--- src/rtl/ram_3d_pkg.sv ---
// ram_3d_pkg
// Shared definitions for the ram_3d stream sequencer:
//   state_t     - sequencer FSM states
//   FIFO_DEPTH  - depth of the drain-side output FIFO
//   len_w()     - width of length/word counters for a given bank geometry
package ram_3d_pkg;

  typedef enum logic [1:0] {
    ST_IDLE,
    ST_FILL,
    ST_HOLD,
    ST_DRAIN
  } state_t;

  localparam int FIFO_DEPTH = 3;

  // Wide enough to hold the full capacity RAM_NUM*2**ADDRESS (inclusive).
  function automatic int len_w(input int ram_num, input int address);
    return $clog2(ram_num * (2 ** address)) + 1;
  endfunction

endpackage

--- src/rtl/ram_3d_skid_fifo.sv ---
// ram_3d_skid_fifo
// Small FIFO_DEPTH-entry synchronous FIFO buffering port-B read data.
// Ports:
//   clk, rst      clock, synchronous active-low reset (empties the FIFO)
//   i_push/i_data write one word (caller guarantees space)
//   i_pop         remove head word (ignored when empty)
//   o_data        head word, o_valid = not empty, o_occ = occupancy
module ram_3d_skid_fifo
  import ram_3d_pkg::*;
#(
  parameter int WIDTH = 16
) (
  input  logic             clk,
  input  logic             rst,
  input  logic             i_push,
  input  logic [WIDTH-1:0] i_data,
  input  logic             i_pop,
  output logic [WIDTH-1:0] o_data,
  output logic             o_valid,
  output logic [1:0]       o_occ
);

  logic [WIDTH-1:0] r_mem [0:FIFO_DEPTH-1];
  logic [1:0]       r_wr_ptr;
  logic [1:0]       r_rd_ptr;
  logic [1:0]       r_occ;
  logic             w_push;
  logic             w_pop;

  function automatic logic [1:0] ptr_inc(input logic [1:0] p);
    return (p == 2'(FIFO_DEPTH - 1)) ? '0 : p + 2'd1;
  endfunction

  assign w_pop  = i_pop && (r_occ != '0);
  assign w_push = i_push && ((r_occ != 2'(FIFO_DEPTH)) || w_pop);

  always_ff @(posedge clk) begin
    if (!rst) begin
      for (int unsigned i = 0; i < FIFO_DEPTH; i++) begin
        r_mem[i] <= '0;
      end
      r_wr_ptr <= '0;
      r_rd_ptr <= '0;
      r_occ    <= '0;
    end else begin
      if (w_push) begin
        r_mem[r_wr_ptr] <= i_data;
        r_wr_ptr        <= ptr_inc(r_wr_ptr);
      end
      if (w_pop) begin
        r_rd_ptr <= ptr_inc(r_rd_ptr);
      end
      case ({w_push, w_pop})
        2'b10:   r_occ <= r_occ + 2'd1;
        2'b01:   r_occ <= r_occ - 2'd1;
        default: r_occ <= r_occ;
      endcase
    end
  end

  assign o_data  = r_mem[r_rd_ptr];
  assign o_valid = (r_occ != '0);
  assign o_occ   = r_occ;

endmodule

--- src/rtl/ram_3d_stream_ctrl.sv ---
// ram_3d_stream_ctrl
// Writes a valid/ready word stream round-robin across RAM_NUM banks of a
// ram_3d instance (port A), then on command reads the words back in order
// (port B) and emits them as a backpressured stream.
// Ports:
//   clk, rst                 clock, synchronous active-low reset
//   fill_start, len          start a fill of len words (IDLE only)
//   drain_start              start draining the stored words (HOLD only)
//   fill_done, drain_done    one-cycle completion pulses
//   busy                     not IDLE
//   s_valid/s_ready/s_data   input stream
//   m_valid/m_ready/m_data   output stream
//   ram_*                    all enables/addresses/data of the ram_3d banks
module ram_3d_stream_ctrl
  import ram_3d_pkg::*;
#(
  parameter  int RAM_NUM = 3,
  parameter  int WIDTH   = 16,
  parameter  int ADDRESS = 12,
  localparam int LEN_W   = len_w(RAM_NUM, ADDRESS)
) (
  input  logic               clk,
  input  logic               rst,
  input  logic               fill_start,
  input  logic               drain_start,
  input  logic [LEN_W-1:0]   len,
  output logic               fill_done,
  output logic               drain_done,
  output logic               busy,
  input  logic               s_valid,
  output logic               s_ready,
  input  logic [WIDTH-1:0]   s_data,
  output logic               m_valid,
  input  logic               m_ready,
  output logic [WIDTH-1:0]   m_data,
  output logic [RAM_NUM-1:0] ram_ena,
  output logic [RAM_NUM-1:0] ram_wea,
  output logic [RAM_NUM-1:0] ram_enb,
  output logic [RAM_NUM-1:0] ram_web,
  output logic [ADDRESS-1:0] ram_addra [0:RAM_NUM-1],
  output logic [ADDRESS-1:0] ram_addrb [0:RAM_NUM-1],
  output logic [WIDTH-1:0]   ram_dina  [0:RAM_NUM-1],
  output logic [WIDTH-1:0]   ram_dinb  [0:RAM_NUM-1],
  input  logic [WIDTH-1:0]   ram_doutb [0:RAM_NUM-1]
);

  localparam int BANK_W = (RAM_NUM > 1) ? $clog2(RAM_NUM) : 1;
  localparam logic [BANK_W-1:0] LAST_BANK = BANK_W'(RAM_NUM - 1);

  state_t              r_state;
  state_t              w_next;

  logic [LEN_W-1:0]    r_len;
  logic [BANK_W-1:0]   r_wr_bank;
  logic [ADDRESS-1:0]  r_wr_addr;
  logic [LEN_W-1:0]    r_wr_cnt;
  logic [BANK_W-1:0]   r_rd_bank;
  logic [ADDRESS-1:0]  r_rd_addr;
  logic [LEN_W-1:0]    r_rd_cnt;
  logic [LEN_W-1:0]    r_pop_cnt;
  logic                r_rd_v;
  logic [BANK_W-1:0]   r_rd_bank_d1;
  logic                r_zero_fill_done;

  logic                w_wr_fire;
  logic                w_wr_last;
  logic                w_rd_issue;
  logic                w_pop;
  logic                w_drain_last;
  logic [1:0]          w_occ;
  logic [2:0]          w_credit;
  logic                w_fifo_valid;
  logic [WIDTH-1:0]    w_fifo_data;

  // Datapath decodes
  assign w_wr_fire = (r_state == ST_FILL) && s_valid;
  assign w_wr_last = w_wr_fire && (r_wr_cnt == r_len - LEN_W'(1));

  // Buffered words plus the read in flight must leave room for a new read,
  // otherwise its data could arrive at a full FIFO.
  assign w_credit   = {1'b0, w_occ} + {2'b00, r_rd_v};
  assign w_rd_issue = (r_state == ST_DRAIN) && (r_rd_cnt != r_len)
                      && (w_credit < 3'(FIFO_DEPTH));

  assign w_pop        = w_fifo_valid && m_ready;
  assign w_drain_last = (r_state == ST_DRAIN)
                        && ((r_len == '0) || (w_pop && (r_pop_cnt == r_len - LEN_W'(1))));

  ram_3d_skid_fifo #(
    .WIDTH(WIDTH)
  ) u_fifo (
    .clk    (clk),
    .rst    (rst),
    .i_push (r_rd_v),
    .i_data (ram_doutb[r_rd_bank_d1]),
    .i_pop  (w_pop),
    .o_data (w_fifo_data),
    .o_valid(w_fifo_valid),
    .o_occ  (w_occ)
  );

  // State register
  always_ff @(posedge clk) begin
    if (!rst) begin
      r_state <= ST_IDLE;
    end else begin
      r_state <= w_next;
    end
  end

  // Next-state logic
  always_comb begin
    w_next = r_state;
    case (r_state)
      ST_IDLE:  if (fill_start) w_next = (len == '0) ? ST_HOLD : ST_FILL;
      ST_FILL:  if (w_wr_last) w_next = ST_HOLD;
      ST_HOLD:  if (drain_start) w_next = ST_DRAIN;
      ST_DRAIN: if (w_drain_last) w_next = ST_IDLE;
      default:  w_next = ST_IDLE;
    endcase
  end

  // Counters: bank counter wraps at RAM_NUM-1 and carries into the address.
  always_ff @(posedge clk) begin
    if (!rst) begin
      r_len            <= '0;
      r_wr_bank        <= '0;
      r_wr_addr        <= '0;
      r_wr_cnt         <= '0;
      r_rd_bank        <= '0;
      r_rd_addr        <= '0;
      r_rd_cnt         <= '0;
      r_pop_cnt        <= '0;
      r_rd_v           <= 1'b0;
      r_rd_bank_d1     <= '0;
      r_zero_fill_done <= 1'b0;
    end else begin
      r_rd_v           <= w_rd_issue;
      r_rd_bank_d1     <= r_rd_bank;
      r_zero_fill_done <= (r_state == ST_IDLE) && fill_start && (len == '0);
      case (r_state)
        ST_IDLE: begin
          if (fill_start) begin
            r_len     <= len;
            r_wr_bank <= '0;
            r_wr_addr <= '0;
            r_wr_cnt  <= '0;
          end
        end
        ST_FILL: begin
          if (w_wr_fire) begin
            r_wr_cnt <= r_wr_cnt + LEN_W'(1);
            if (r_wr_bank == LAST_BANK) begin
              r_wr_bank <= '0;
              r_wr_addr <= r_wr_addr + ADDRESS'(1);
            end else begin
              r_wr_bank <= r_wr_bank + BANK_W'(1);
            end
          end
        end
        ST_HOLD: begin
          if (drain_start) begin
            r_rd_bank <= '0;
            r_rd_addr <= '0;
            r_rd_cnt  <= '0;
            r_pop_cnt <= '0;
          end
        end
        ST_DRAIN: begin
          if (w_rd_issue) begin
            r_rd_cnt <= r_rd_cnt + LEN_W'(1);
            if (r_rd_bank == LAST_BANK) begin
              r_rd_bank <= '0;
              r_rd_addr <= r_rd_addr + ADDRESS'(1);
            end else begin
              r_rd_bank <= r_rd_bank + BANK_W'(1);
            end
          end
          if (w_pop) begin
            r_pop_cnt <= r_pop_cnt + LEN_W'(1);
          end
        end
        default: ;
      endcase
    end
  end

  // Outputs
  always_comb begin
    busy       = (r_state != ST_IDLE);
    s_ready    = (r_state == ST_FILL);
    fill_done  = w_wr_last || r_zero_fill_done;
    drain_done = w_drain_last;
    m_valid    = w_fifo_valid;
    m_data     = w_fifo_data;
    ram_ena    = '0;
    ram_wea    = '0;
    ram_enb    = '0;
    ram_web    = '0;
    for (int unsigned b = 0; b < RAM_NUM; b++) begin
      ram_addra[b] = '0;
      ram_addrb[b] = '0;
      ram_dina[b]  = '0;
      ram_dinb[b]  = '0;
      if (w_wr_fire && (r_wr_bank == BANK_W'(b))) begin
        ram_ena[b]   = 1'b1;
        ram_wea[b]   = 1'b1;
        ram_addra[b] = r_wr_addr;
        ram_dina[b]  = s_data;
      end
      if (w_rd_issue && (r_rd_bank == BANK_W'(b))) begin
        ram_enb[b]   = 1'b1;
        ram_addrb[b] = r_rd_addr;
      end
    end
  end

endmodule

--- config.mk ---
export PLATFORM = ihp-sg13g2
export DESIGN_NAME = ram_3d_stream_ctrl
export DESIGN_NICKNAME = d
export VERILOG_FILES = /design/src/rtl/ram_3d_pkg.sv /design/src/rtl/ram_3d_skid_fifo.sv /design/src/rtl/ram_3d_stream_ctrl.sv
export SDC_FILE = /design/constraint.sdc
export NUM_CORES = 1
export LEC_CHECK = 0
export BUFFER_PORTS_ARGS = -buffer_cell sg13g2_buf_2
export CAP_MARGIN = 40
export CORE_ASPECT_RATIO = 0.5
export CORE_MARGIN = 20
export CORE_UTILIZATION = 55
export CTS_BUF_LIST = sg13g2_buf_8
export CTS_CLUSTER_SIZE = 4
export DETAILED_ROUTE_END_ITERATION = 7
export GPL_TIMING_DRIVEN = 0
export PLACE_DENSITY = 0.88
export SLEW_MARGIN = 20
export SYNTH_ARGS = -nofsm -noshare
export SYNTH_HDL_FRONTEND = slang
export SYNTH_HIERARCHICAL = 1
export SYNTH_SLANG_ARGS = --single-unit
--- constraint.sdc ---
create_clock -name clk -period 4.15 [get_ports clk]
set_input_delay 0.83 -clock clk [delete_from_list [all_inputs] [get_ports clk]]
set_output_delay 0.83 -clock clk [all_outputs]
set_load 0.05 [all_outputs]
# Yosys cells after proc, flatten, opt, wreduce, memory -nomap -nowiden
# Memory sizes are Yosys's and may differ from the RTL's. A register that Yosys moved wholly into a read port is not among the register bits.
# Cells that the tools add are included.
# classes
addsub	13
magnitude_cmp	2
n_eq_ne	24
n_mux	60
bitwise_logic	1
reduce_logical	38
# op_table
operator	count
$mux 12	12
$mux 16	6
$pmux 15 s2	3
$mux 15	5
$pmux 12 s2	2
$add 15x1->15 const B	3
$bmux 16 s2	1
$mux 2	16
$eq 15x15->1	2
$logic_not 15->1	2
$add 12x1->12 const B	2
$logic_and 1x1->1	17
$reduce_or 16->1	1
$ne 15x15->1	1
$sub 15x1->15 const B	1
$eq 2x2->1 const B	7
$pmux 2 s2	3
$reduce_and 4->1	3
$mux 1	11
$add 2x1->2 const B	5
$ne 2x1->1 const B	5
$ne 2x2->1 const B	5
$reduce_bool 2->1	5
$reduce_and 3->1	3
10 further kinds	17
# word_totals
reg_bits	100
ram_bits	48
output_inout_bits	201
word_cells	154
mem_count	1
# memory_table
memory	words	word_bits	rd	rd_clocked_by_memory_dff	write_ports	line	source
u_fifo.r_mem	3	16	1	1	3	ram_3d_skid_fifo.sv:23	logic [WIDTH-1:0] r_mem [0:FIFO_DEPTH-1];

# Longest topological paths before layout
# Gate-level depths: netlist (run 1).
# depth
word_depth	10
mapped_depth	11

# By module
# Netlist (run 1), hierarchy kept.
# by_module_without_submodules
mod	n_inst	cells_each	area_per_inst_um2	seq_area_each_um2
ram_3d_stream_ctrl	1	940	12821.5	4604.9
ram_3d_skid_fifo	1	274	6479.2	3527.2

# Least setup slack after synthesis (run 1)
# OpenSTA, ideal clock, no wires.
# synth_timing
path_kind	input-to-output
startpoint	input m_ready
endpoint	output drain_done
t_arrival_ns	1.796
required_ns	3.320
setup_slack_ns	1.524
path_stages	6
path_cell_list	and2_1 nand3_1 nor4_1 nand3_1 o21ai_1 nor2b_1
# synth_via
elab_chain_len	4
# synth_lines
item	line	source
from (decl)	ram_3d_stream_ctrl.sv:34	input logic m_ready,
$logic_and 1x1->1	ram_3d_stream_ctrl.sv:85	assign w_pop = w_fifo_valid && m_ready;
$logic_and 1x1->1	ram_3d_stream_ctrl.sv:87	&& ((r_len == '0) || (w_pop && (r_pop_cnt == r_len - LEN_W'(1))));
$logic_or 1x1->1	ram_3d_stream_ctrl.sv:87	
$logic_and 1x1->1	ram_3d_stream_ctrl.sv:87	
to (decl)	ram_3d_stream_ctrl.sv:28	output logic drain_done,
# No other way between the ends.

==> impl_metrics.prom, run 1 <==
# TYPE chip_impl_metric gauge
chip_impl_info{name="run_status",value="finished with violations"} 1
chip_impl_info{name="failed_checks",value="fanout limit"} 1
chip_impl_metric{name="ios",unit=""} 286
chip_impl_metric{name="fanout_violations",unit=""} 1
chip_impl_info{name="worst_setup_path_end_kind",value="output port"} 1
chip_impl_metric{name="synthesis.area",unit="mm^2"} 0.01930
chip_impl_info{name="startpoint",value="r_len[7]"} 1
chip_impl_metric{name="hold_path_depth",unit=""} 1
chip_impl_metric{name="core_area",unit="mm^2"} 0.03399
chip_impl_metric{name="ant_nets",unit=""} 0
chip_impl_info{name="crit-reg2reg-launch",value="r_len[0]"} 1
chip_impl_metric{name="num_rows",unit=""} 34
chip_impl_metric{name="ys_seq_elements",unit=""} 166
chip_impl_metric{name="max_freq",unit="MHz"} 297.4
chip_impl_metric{name="area.sequential",unit="mm^2"} 0.008132
chip_impl_metric{name="wl_metal3",unit="mm"} 16.89
chip_impl_metric{name="track_usage",unit=""} 0.1130
chip_impl_metric{name="nets",unit=""} 1851
chip_impl_metric{name="via_count",unit=""} 9845
chip_impl_info{name="synthFlopType",value="sg13g2_dfrbpq_1"} 1
chip_impl_metric{name="number_of_placed_cells_counting_well_taps",unit=""} 1715
chip_impl_metric{name="gate_count_of_the_mapped_netlist",unit=""} 1214
chip_impl_info{name="holdCritStartpoint",value="u_fifo/r_mem[3][5]"} 1
chip_impl_metric{name="drt-vias-per-instance",unit=""} 5.562
chip_impl_metric{name="worst_ep_arrival_time",unit="ns"} 2.53
chip_impl_metric{name="post_layout_worst_setup_margin",unit="ns"} 0.7870
chip_impl_info{name="timing.hold.worst.class",value="flop to flop"} 1
chip_impl_metric{name="timing.reg2reg.worst_path_depth",unit=""} 11
chip_impl_info{name="crit_path_start_kind",value="flop"} 1
chip_impl_metric{name="number_of_global_route_vias_before_repair",unit=""} 9602
chip_impl_metric{name="wire_length_of_the_first_global_routing_pass",unit="mm"} 70.13
chip_impl_metric{name="placement.setup.worst_slack",unit="ns"} 1.147
chip_impl_metric{name="die-area",unit="mm^2"} 0.05259
chip_impl_metric{name="portBuffers",unit=""} 234
chip_impl_metric{name="clk_pin_slew",unit="ns"} 0.03
chip_impl_metric{name="place.gp.congestion",unit=""} 0.5309
chip_impl_metric{name="ctsLongestPathBuffers",unit=""} 3
chip_impl_info{name="tritoncts",value="done"} 1
chip_impl_metric{name="clock_network_latency_to_the_later_pin_of_the_worst_skew_pair",unit="ns"} 0.30
chip_impl_metric{name="final_min_period_over_clock_period",unit=""} 0.8104
chip_impl_metric{name="layout.filler_cells",unit=""} 1523
chip_impl_metric{name="post-layout-total-power",unit="W"} 0.003869
chip_impl_metric{name="setup_total_negative_slack",unit="ns"} 0
chip_impl_metric{name="yosys_warnings",unit=""} 4
chip_impl_metric{name="post_cts_resized",unit=""} 0
chip_impl_metric{name="layoutNonFillerInstCount",unit=""} 1770
chip_impl_metric{name="worstPathMaxFanout",unit=""} 8
chip_impl_info{name="top_layer",value="Metal5"} 1
chip_impl_metric{name="synthDistinctLibCells",unit=""} 39
chip_impl_metric{name="final.min_clock_period",unit="ns"} 3.363
chip_impl_metric{name="floorplan.initialDensity",unit=""} 0.5678
chip_impl_metric{name="die_width",unit="um"} 304.9
chip_impl_metric{name="grt_max_degree",unit=""} 17
chip_impl_metric{name="clock_sink_total",unit=""} 166
chip_impl_metric{name="setup_violating_endpoint_count_in_the_final_report",unit=""} 0
chip_impl_metric{name="worst_clock_skew",unit="ns"} 0.007218
chip_impl_metric{name="n_tap_cell",unit=""} 0
chip_impl_metric{name="drc_errors",unit=""} 0
chip_impl_metric{name="antenna-diode-count",unit=""} 0
chip_impl_info{name="rsz0062_at_grt",value="no"} 1
chip_impl_info{name="clock_tree.root_cell",value="sg13g2_buf_8"} 1
chip_impl_metric{name="die_height",unit="um"} 172.5
chip_impl_metric{name="timing_hold_violations_final",unit=""} 0
chip_impl_metric{name="multi_input_area",unit="mm^2"} 0.009346
chip_impl_metric{name="slew_viol_final",unit=""} 0
chip_impl_metric{name="max_slew_margin",unit=""} 0.8111
chip_impl_metric{name="cts_inserted_buffers",unit=""} 49
chip_impl_metric{name="power.density_cell_area",unit="mW/mm^2"} 157.6
chip_impl_metric{name="dp_hpwl",unit="mm"} 37.87
chip_impl_metric{name="drt-initial-drc-count",unit=""} 601
chip_impl_metric{name="cts-htree-levels",unit=""} 5
chip_impl_metric{name="ir_worst_vdd",unit="uV"} 3728
chip_impl_metric{name="synth.avg_cell_area",unit="um^2"} 15.90
chip_impl_metric{name="routed_wl",unit="mm"} 46.77
chip_impl_metric{name="antenna_violations_before_repair",unit=""} 0
chip_impl_metric{name="required_worst_endpoint",unit="ns"} 3.32
chip_impl_metric{name="post_route_cells_drive_above_1_share",unit=""} 0.1944
chip_impl_info{name="critPathKind",value="flop to output port"} 1
chip_impl_metric{name="route.metal4.wl",unit="mm"} 2.535
chip_impl_metric{name="hold-worst-slack",unit="ns"} 0.3219
chip_impl_metric{name="globalRoute.totalOverflow",unit=""} 0
chip_impl_metric{name="max_slew.worst_pin.slew",unit="ns"} 0.4738
chip_impl_metric{name="cts_hold_buf",unit=""} 0
chip_impl_metric{name="wl_per_cell",unit="um"} 26.43
chip_impl_metric{name="synth-seq-area-share",unit=""} 0.4213
chip_impl_metric{name="max_cap_viols",unit=""} 0
chip_impl_metric{name="power.static_leakage",unit="nW"} 752.4
chip_impl_metric{name="detail_route.first_pass.iterations",unit=""} 5
chip_impl_metric{name="flow.area_growth_from_synthesis",unit="%"} 27.19
chip_impl_metric{name="wl_metal2",unit="mm"} 27.31
chip_impl_metric{name="postCtsSetupBuffers",unit=""} 0
[where the power goes]
group / total (W) / switching [W] / internal (W)
registers: 0.00219 / 0.00000493 / 0.00218
logic: 0.000320 / 0.000206 / 0.000114
clock network: 0.00136 / 0.000493 / 0.000868
[area by class of cell]
type                    count  area share
flip-flops and latches    166      0.3312
inverters                  54     0.01197
repair buffers            287      0.1021
plain buffers             160     0.06141
clock inverters             6    0.001330
clock buffers              49     0.04708
multi-input cells         831      0.3807
tie cells                 217     0.06415
[cell families after synthesis]
| logic type | after synthesis | synth area share |
|---|---|---|
| AOI/OAI and AO/OA | 128 | 0.06482 |
| muxes | 95 | 0.1059 |
| and+or+nand+nor | 516 | 0.2442 |
| xor gates and xnor gates | 92 | 0.06919 |
| buffers and inverters | 214 | 0.09335 |
| other | 3 | 0.001128 |
| DFF | 166 | 0.4213 |
[placed cells by master (no fill, tap or decap), drive strengths merged]
cell type	Yosys	final
a21o	5	5
a21oi	45	45
a221oi	5	5
a22oi	22	22
and2	203	203
and3	3	3
and4	5	5
buf	160	496
dfrbpq	166	166
inv	54	60
mux2	79	79
mux4	16	16
nand2	52	52
nand2b	12	12
nand3	20	20
nand3b	8	8
nand4	19	19
nor2	99	99
nor2b	33	33
nor3	25	25
nor4	15	15
o21ai	51	51
or2	8	8
or3	10	10
or4	4	4
tiehi	2	166
tielo	1	51
xnor2	61	61
xor2	31	31
[metrics by stage]
step / cell area, um^2 / utilization
final: 24550 / 0.7223
after global routing: 24550 / 0.7223
after CTS: 24550 / 0.7223
after detailed placement: 23360 / 0.6873
after global placement: 22980 / 0.6760
after floorplan: 20850 / -
[per-layer routing]
| layer | GRT usage | vias to the layer above |
|---|---|---|
| Metal5 | 0 | - |
| Metal4 | 0.003047 | 2 |
| Metal3 | 0.1500 | 419 |
| Metal2 | 0.3220 | 4445 |
| Metal1 | - | 4979 |
[worst max-delay path: stages, from the launching register on]
cell and delay (ns):
sg13g2_dfrbpq_1 0.17, sg13g2_buf_4 0.10, sg13g2_buf_1 0.22, sg13g2_xnor2_1 0.14, sg13g2_nand4_1 0.18, sg13g2_nor4_2 0.24
sg13g2_or2_1 0.15, sg13g2_buf_8 0.08, sg13g2_buf_1 0.18, sg13g2_nor2_1 0.10, sg13g2_and2_1 0.10, sg13g2_buf_2 0.09
sg13g2_buf_4 0.08, sg13g2_buf_1 0.14, sg13g2_and2_1 0.13, sg13g2_buf_2 0.14
[synth_stat cells (all sizes together) (3+ instances only)]
cell	count	share of area
mux4	16	0.032
or4	4	0.0030
nor2	99	0.038
nand4	19	0.011
nand3	20	0.0094
or2	8	0.0038
a21o	5	0.0033
inv	54	0.015
dfrbpq	166	0.42
nor4	15	0.013
a21oi	45	0.021
or3	10	0.0066
and4	5	0.0038
nand3b	8	0.0053
xor2	31	0.023
nand2b	12	0.0056
buf	160	0.078
nand2	52	0.020
mux2	79	0.074
nor3	25	0.013
a22oi	22	0.012
and3	3	0.0020
o21ai	51	0.024
xnor2	61	0.046
nor2b	33	0.016
a221oi	5	0.0038
and2	203	0.095
[sequential cells by signal (all words and copies together) (netlist names), named ones only]
register / cells
r_pop_cnt: 15
r_wr_cnt: 15
r_state: 2
r_rd_addr: 12
r_zero_fill_done: 1
u_fifo/r_rd_ptr: 2
u_fifo/r_mem: 64
r_rd_cnt: 15
r_rd_bank_d1: 2
r_wr_addr: 12
u_fifo/r_wr_ptr: 2
r_wr_bank: 2
r_len: 15
r_rd_v: 1
r_rd_bank: 2
u_fifo/o_occ: 2
[final timing paths]
kind / endpoint / slack, ns
setup / recovery: ram_addrb[18] / 0.79
hold / removal: u_fifo/r_mem[3][5] / 0.32
setup reg to reg: r_state[0] / 1.94
hold reg to reg: u_fifo/r_mem[3][5] / 0.32
(Power assumes the default switching activity.)
==> inputs of run 2 (changes only) <==
Settings changed: CORE_UTILIZATION 55 to 51, PLACE_DENSITY 0.88 to 0.86.
Clock period 4.15 ns to 2.69 ns, I/O delays scaled along.
==> run 2 against run 1 <==
  * The run still ends with fanout limit unresolved
  * Register-to-register slack worse by 1.1 ns
  * Combinational power grew 59%
  * Total power grew 54%
  * Routed wire length decreased by 2.2%
==> impl_metrics.prom, run 2 (same netlist as run 1, synthesis figures left out) <==
# TYPE chip_impl_metric gauge
chip_impl_info{name="run_status",value="finished with violations"} 1
chip_impl_info{name="failed_checks",value="fanout limit"} 1
chip_impl_metric{name="portBuffers",unit=""} 234
chip_impl_metric{name="antenna_violations_before_repair",unit=""} 0
chip_impl_info{name="largest_register",value="u_fifo/r_mem"} 1
chip_impl_metric{name="max_slew_margin",unit=""} 0.8252
chip_impl_metric{name="worst_clock_skew",unit="ns"} 0.005674
chip_impl_metric{name="cts_hold_buf",unit=""} 0
chip_impl_metric{name="number_of_placed_cells_counting_well_taps",unit=""} 1715
chip_impl_metric{name="ant_nets",unit=""} 0
chip_impl_info{name="clock_tree.root_cell",value="sg13g2_buf_8"} 1
chip_impl_metric{name="metal2_demand_to_capacity_share_in_global_routing",unit=""} 0.2725
chip_impl_metric{name="max_cap_viols",unit=""} 0
chip_impl_metric{name="power.density_cell_area",unit="mW/mm^2"} 240.1
chip_impl_info{name="rsz0062_at_grt",value="no"} 1
chip_impl_metric{name="drc_errors",unit=""} 0
chip_impl_info{name="critPathKind",value="flop to output port"} 1
chip_impl_metric{name="layoutNonFillerInstCount",unit=""} 1779
chip_impl_metric{name="number_of_global_route_vias_before_repair",unit=""} 9407
chip_impl_metric{name="detail_route.first_pass.iterations",unit=""} 5
chip_impl_metric{name="die-area",unit="mm^2"} 0.05595
chip_impl_info{name="crit_path_start_kind",value="flop"} 1
chip_impl_metric{name="wl_metal2",unit="mm"} 25.66
chip_impl_metric{name="n_tap_cell",unit=""} 0
chip_impl_metric{name="floorplan.initialDensity",unit=""} 0.5314
chip_impl_metric{name="ir_worst_vdd",unit="uV"} 3137
chip_impl_metric{name="drt-vias-per-instance",unit=""} 5.310
chip_impl_metric{name="routed_wl",unit="mm"} 45.73
chip_impl_metric{name="largest_register_ffs",unit=""} 64
chip_impl_metric{name="area.sequential",unit="mm^2"} 0.008134
chip_impl_metric{name="wl_metal3",unit="mm"} 18.30
chip_impl_metric{name="nets",unit=""} 1860
chip_impl_metric{name="via_count",unit=""} 9447
chip_impl_metric{name="metal3_usage",unit=""} 0.1554
chip_impl_metric{name="clock_sink_total",unit=""} 166
chip_impl_metric{name="max_freq",unit="MHz"} 386.8
chip_impl_metric{name="drt-initial-drc-count",unit=""} 555
chip_impl_metric{name="track_usage",unit=""} 0.1037
chip_impl_metric{name="max_slew.worst_pin.slew",unit="ns"} 0.4383
chip_impl_metric{name="grt_util_metal4",unit=""} 0.0002331
chip_impl_metric{name="post_route_cells_drive_above_1_share",unit=""} 0.2052
chip_impl_metric{name="globalRoute.totalOverflow",unit=""} 0
chip_impl_metric{name="timing_hold_violations_final",unit=""} 0
chip_impl_metric{name="ios",unit=""} 286
chip_impl_metric{name="die_height",unit="um"} 177.6
chip_impl_metric{name="setup_violating_endpoint_count_in_the_final_report",unit=""} 0
chip_impl_metric{name="wl_per_cell",unit="um"} 25.70
chip_impl_metric{name="fanout_violations",unit=""} 1
chip_impl_info{name="mostFrequentLayoutCell",value="sg13g2_buf_2"} 1
chip_impl_metric{name="final_core_utilization",unit=""} 0.6848
chip_impl_info{name="tritoncts",value="done"} 1
chip_impl_info{name="worst_setup_path_end_kind",value="output port"} 1
chip_impl_metric{name="clk_pin_slew",unit="ns"} 0.03
chip_impl_metric{name="cts_inserted_buffers",unit=""} 49
chip_impl_metric{name="place.gp.congestion",unit=""} 0.5157
chip_impl_metric{name="wire_length_of_the_first_global_routing_pass",unit="mm"} 67.93
chip_impl_metric{name="worst_ep_arrival_time",unit="ns"} 2.05
chip_impl_info{name="most_used_routing_layer_in_global_routing",value="Metal2"} 1
chip_impl_metric{name="num_rows",unit=""} 35
chip_impl_metric{name="grt_max_degree",unit=""} 17
chip_impl_metric{name="route.metal4.wl",unit="mm"} 1.738
chip_impl_metric{name="post-layout-total-power",unit="W"} 0.005972
chip_impl_metric{name="clock_network_latency_to_the_later_pin_of_the_worst_skew_pair",unit="ns"} 0.31
chip_impl_metric{name="antenna-diode-count",unit=""} 0
chip_impl_metric{name="worstPathMaxFanout",unit=""} 8
chip_impl_metric{name="layout.filler_cells",unit=""} 1784
chip_impl_info{name="timing.hold.worst.class",value="flop to flop"} 1
chip_impl_metric{name="final_min_period_over_clock_period",unit=""} 0.9611
chip_impl_metric{name="cts-htree-levels",unit=""} 5
chip_impl_metric{name="required_worst_endpoint",unit="ns"} 2.15
chip_impl_metric{name="multi_input_area",unit="mm^2"} 0.009371
chip_impl_metric{name="core_area",unit="mm^2"} 0.03632
chip_impl_info{name="layout.cells.most_common_list",value="sg13g2_buf_2, sg13g2_and2_1, sg13g2_tiehi"} 1
chip_impl_metric{name="slew_viol_final",unit=""} 0
chip_impl_metric{name="ctsLongestPathBuffers",unit=""} 3
chip_impl_metric{name="dp_hpwl",unit="mm"} 36.67
chip_impl_metric{name="power.static_leakage",unit="nW"} 869.2
chip_impl_metric{name="die_width",unit="um"} 315.1
chip_impl_metric{name="flow.area_growth_from_synthesis",unit="%"} 28.88
chip_impl_metric{name="final.min_clock_period",unit="ns"} 2.585
[run 2: repair_timing]
item | CTS | global route
resized for setup | 17 | 34
setup buffers | 6 | 3
pin swaps | 6 | 9
endpoints found under the setup margin | 33 | 27
hold endpoints to repair | 0 | 0
[run 2: per-layer routing]
metal	vias to the layer above	share of wire
Metal1	4993	-
Metal4	2	0.038
Metal5	-	0.00066
Metal2	4170	0.56
Metal3	282	0.40
[run 2: area by class of cell]
cell class,count,area share
plain buffers,160,0.06061
clock buffers,49,0.04646
clock inverters,6,0.001313
inverters,54,0.01182
multi-input cells,831,0.3767
flip-flops and latches,166,0.3270
tie cells,217,0.06331
repair buffers,296,0.1128
[run 2: final timing paths]
path / cells past startpoint / start / to / slack [ns]
hold / removal: 1 / u_fifo/r_mem[3][3] / u_fifo/r_mem[3][3] / 0.32
setup / recovery: 12 / r_len[0] / fill_done / 0.10
hold reg to reg: 1 / u_fifo/r_mem[3][3] / u_fifo/r_mem[3][3] / 0.32
setup reg to reg: 12 / r_len[0] / r_state[1] / 0.84
[run 2: worst max-delay path: stages (launching register included)]
cell and delay [ns]:
sg13g2_dfrbpq_2 0.19, sg13g2_buf_16 0.08, sg13g2_buf_8 0.08, sg13g2_or3_1 0.15
sg13g2_buf_4 0.08, sg13g2_buf_4 0.09, sg13g2_nor3_2 0.12, sg13g2_mux2_1 0.18
sg13g2_or4_1 0.20, sg13g2_or4_1 0.19, sg13g2_or4_1 0.22, sg13g2_nand2b_2 0.06
sg13g2_buf_8 0.09
[run 2: through the flow]
step	setup TNS [ns]	hold WS (ns)	cell area, um^2	setup slack, ns
5_1_grt	0	0.3277	24880	0.0005853
3_3_place_gp	0	0.3088	22980	0.2952
6_report	0	0.3165	24880	0.1046
2_1_floorplan	0	0.2912	20850	0.5262
3_5_place_dp	-0.03586	0.3112	23360	-0.03448
4_1_cts	0	0.3184	24650	0.0007319
[run 2: power by group]
part / switching, W / total [W] / internal, W
clock: 0.000748 / 0.00209 / 0.00134
combinational: 0.000318 / 0.000509 / 0.000191
sequential: 0.00000761 / 0.00338 / 0.00337
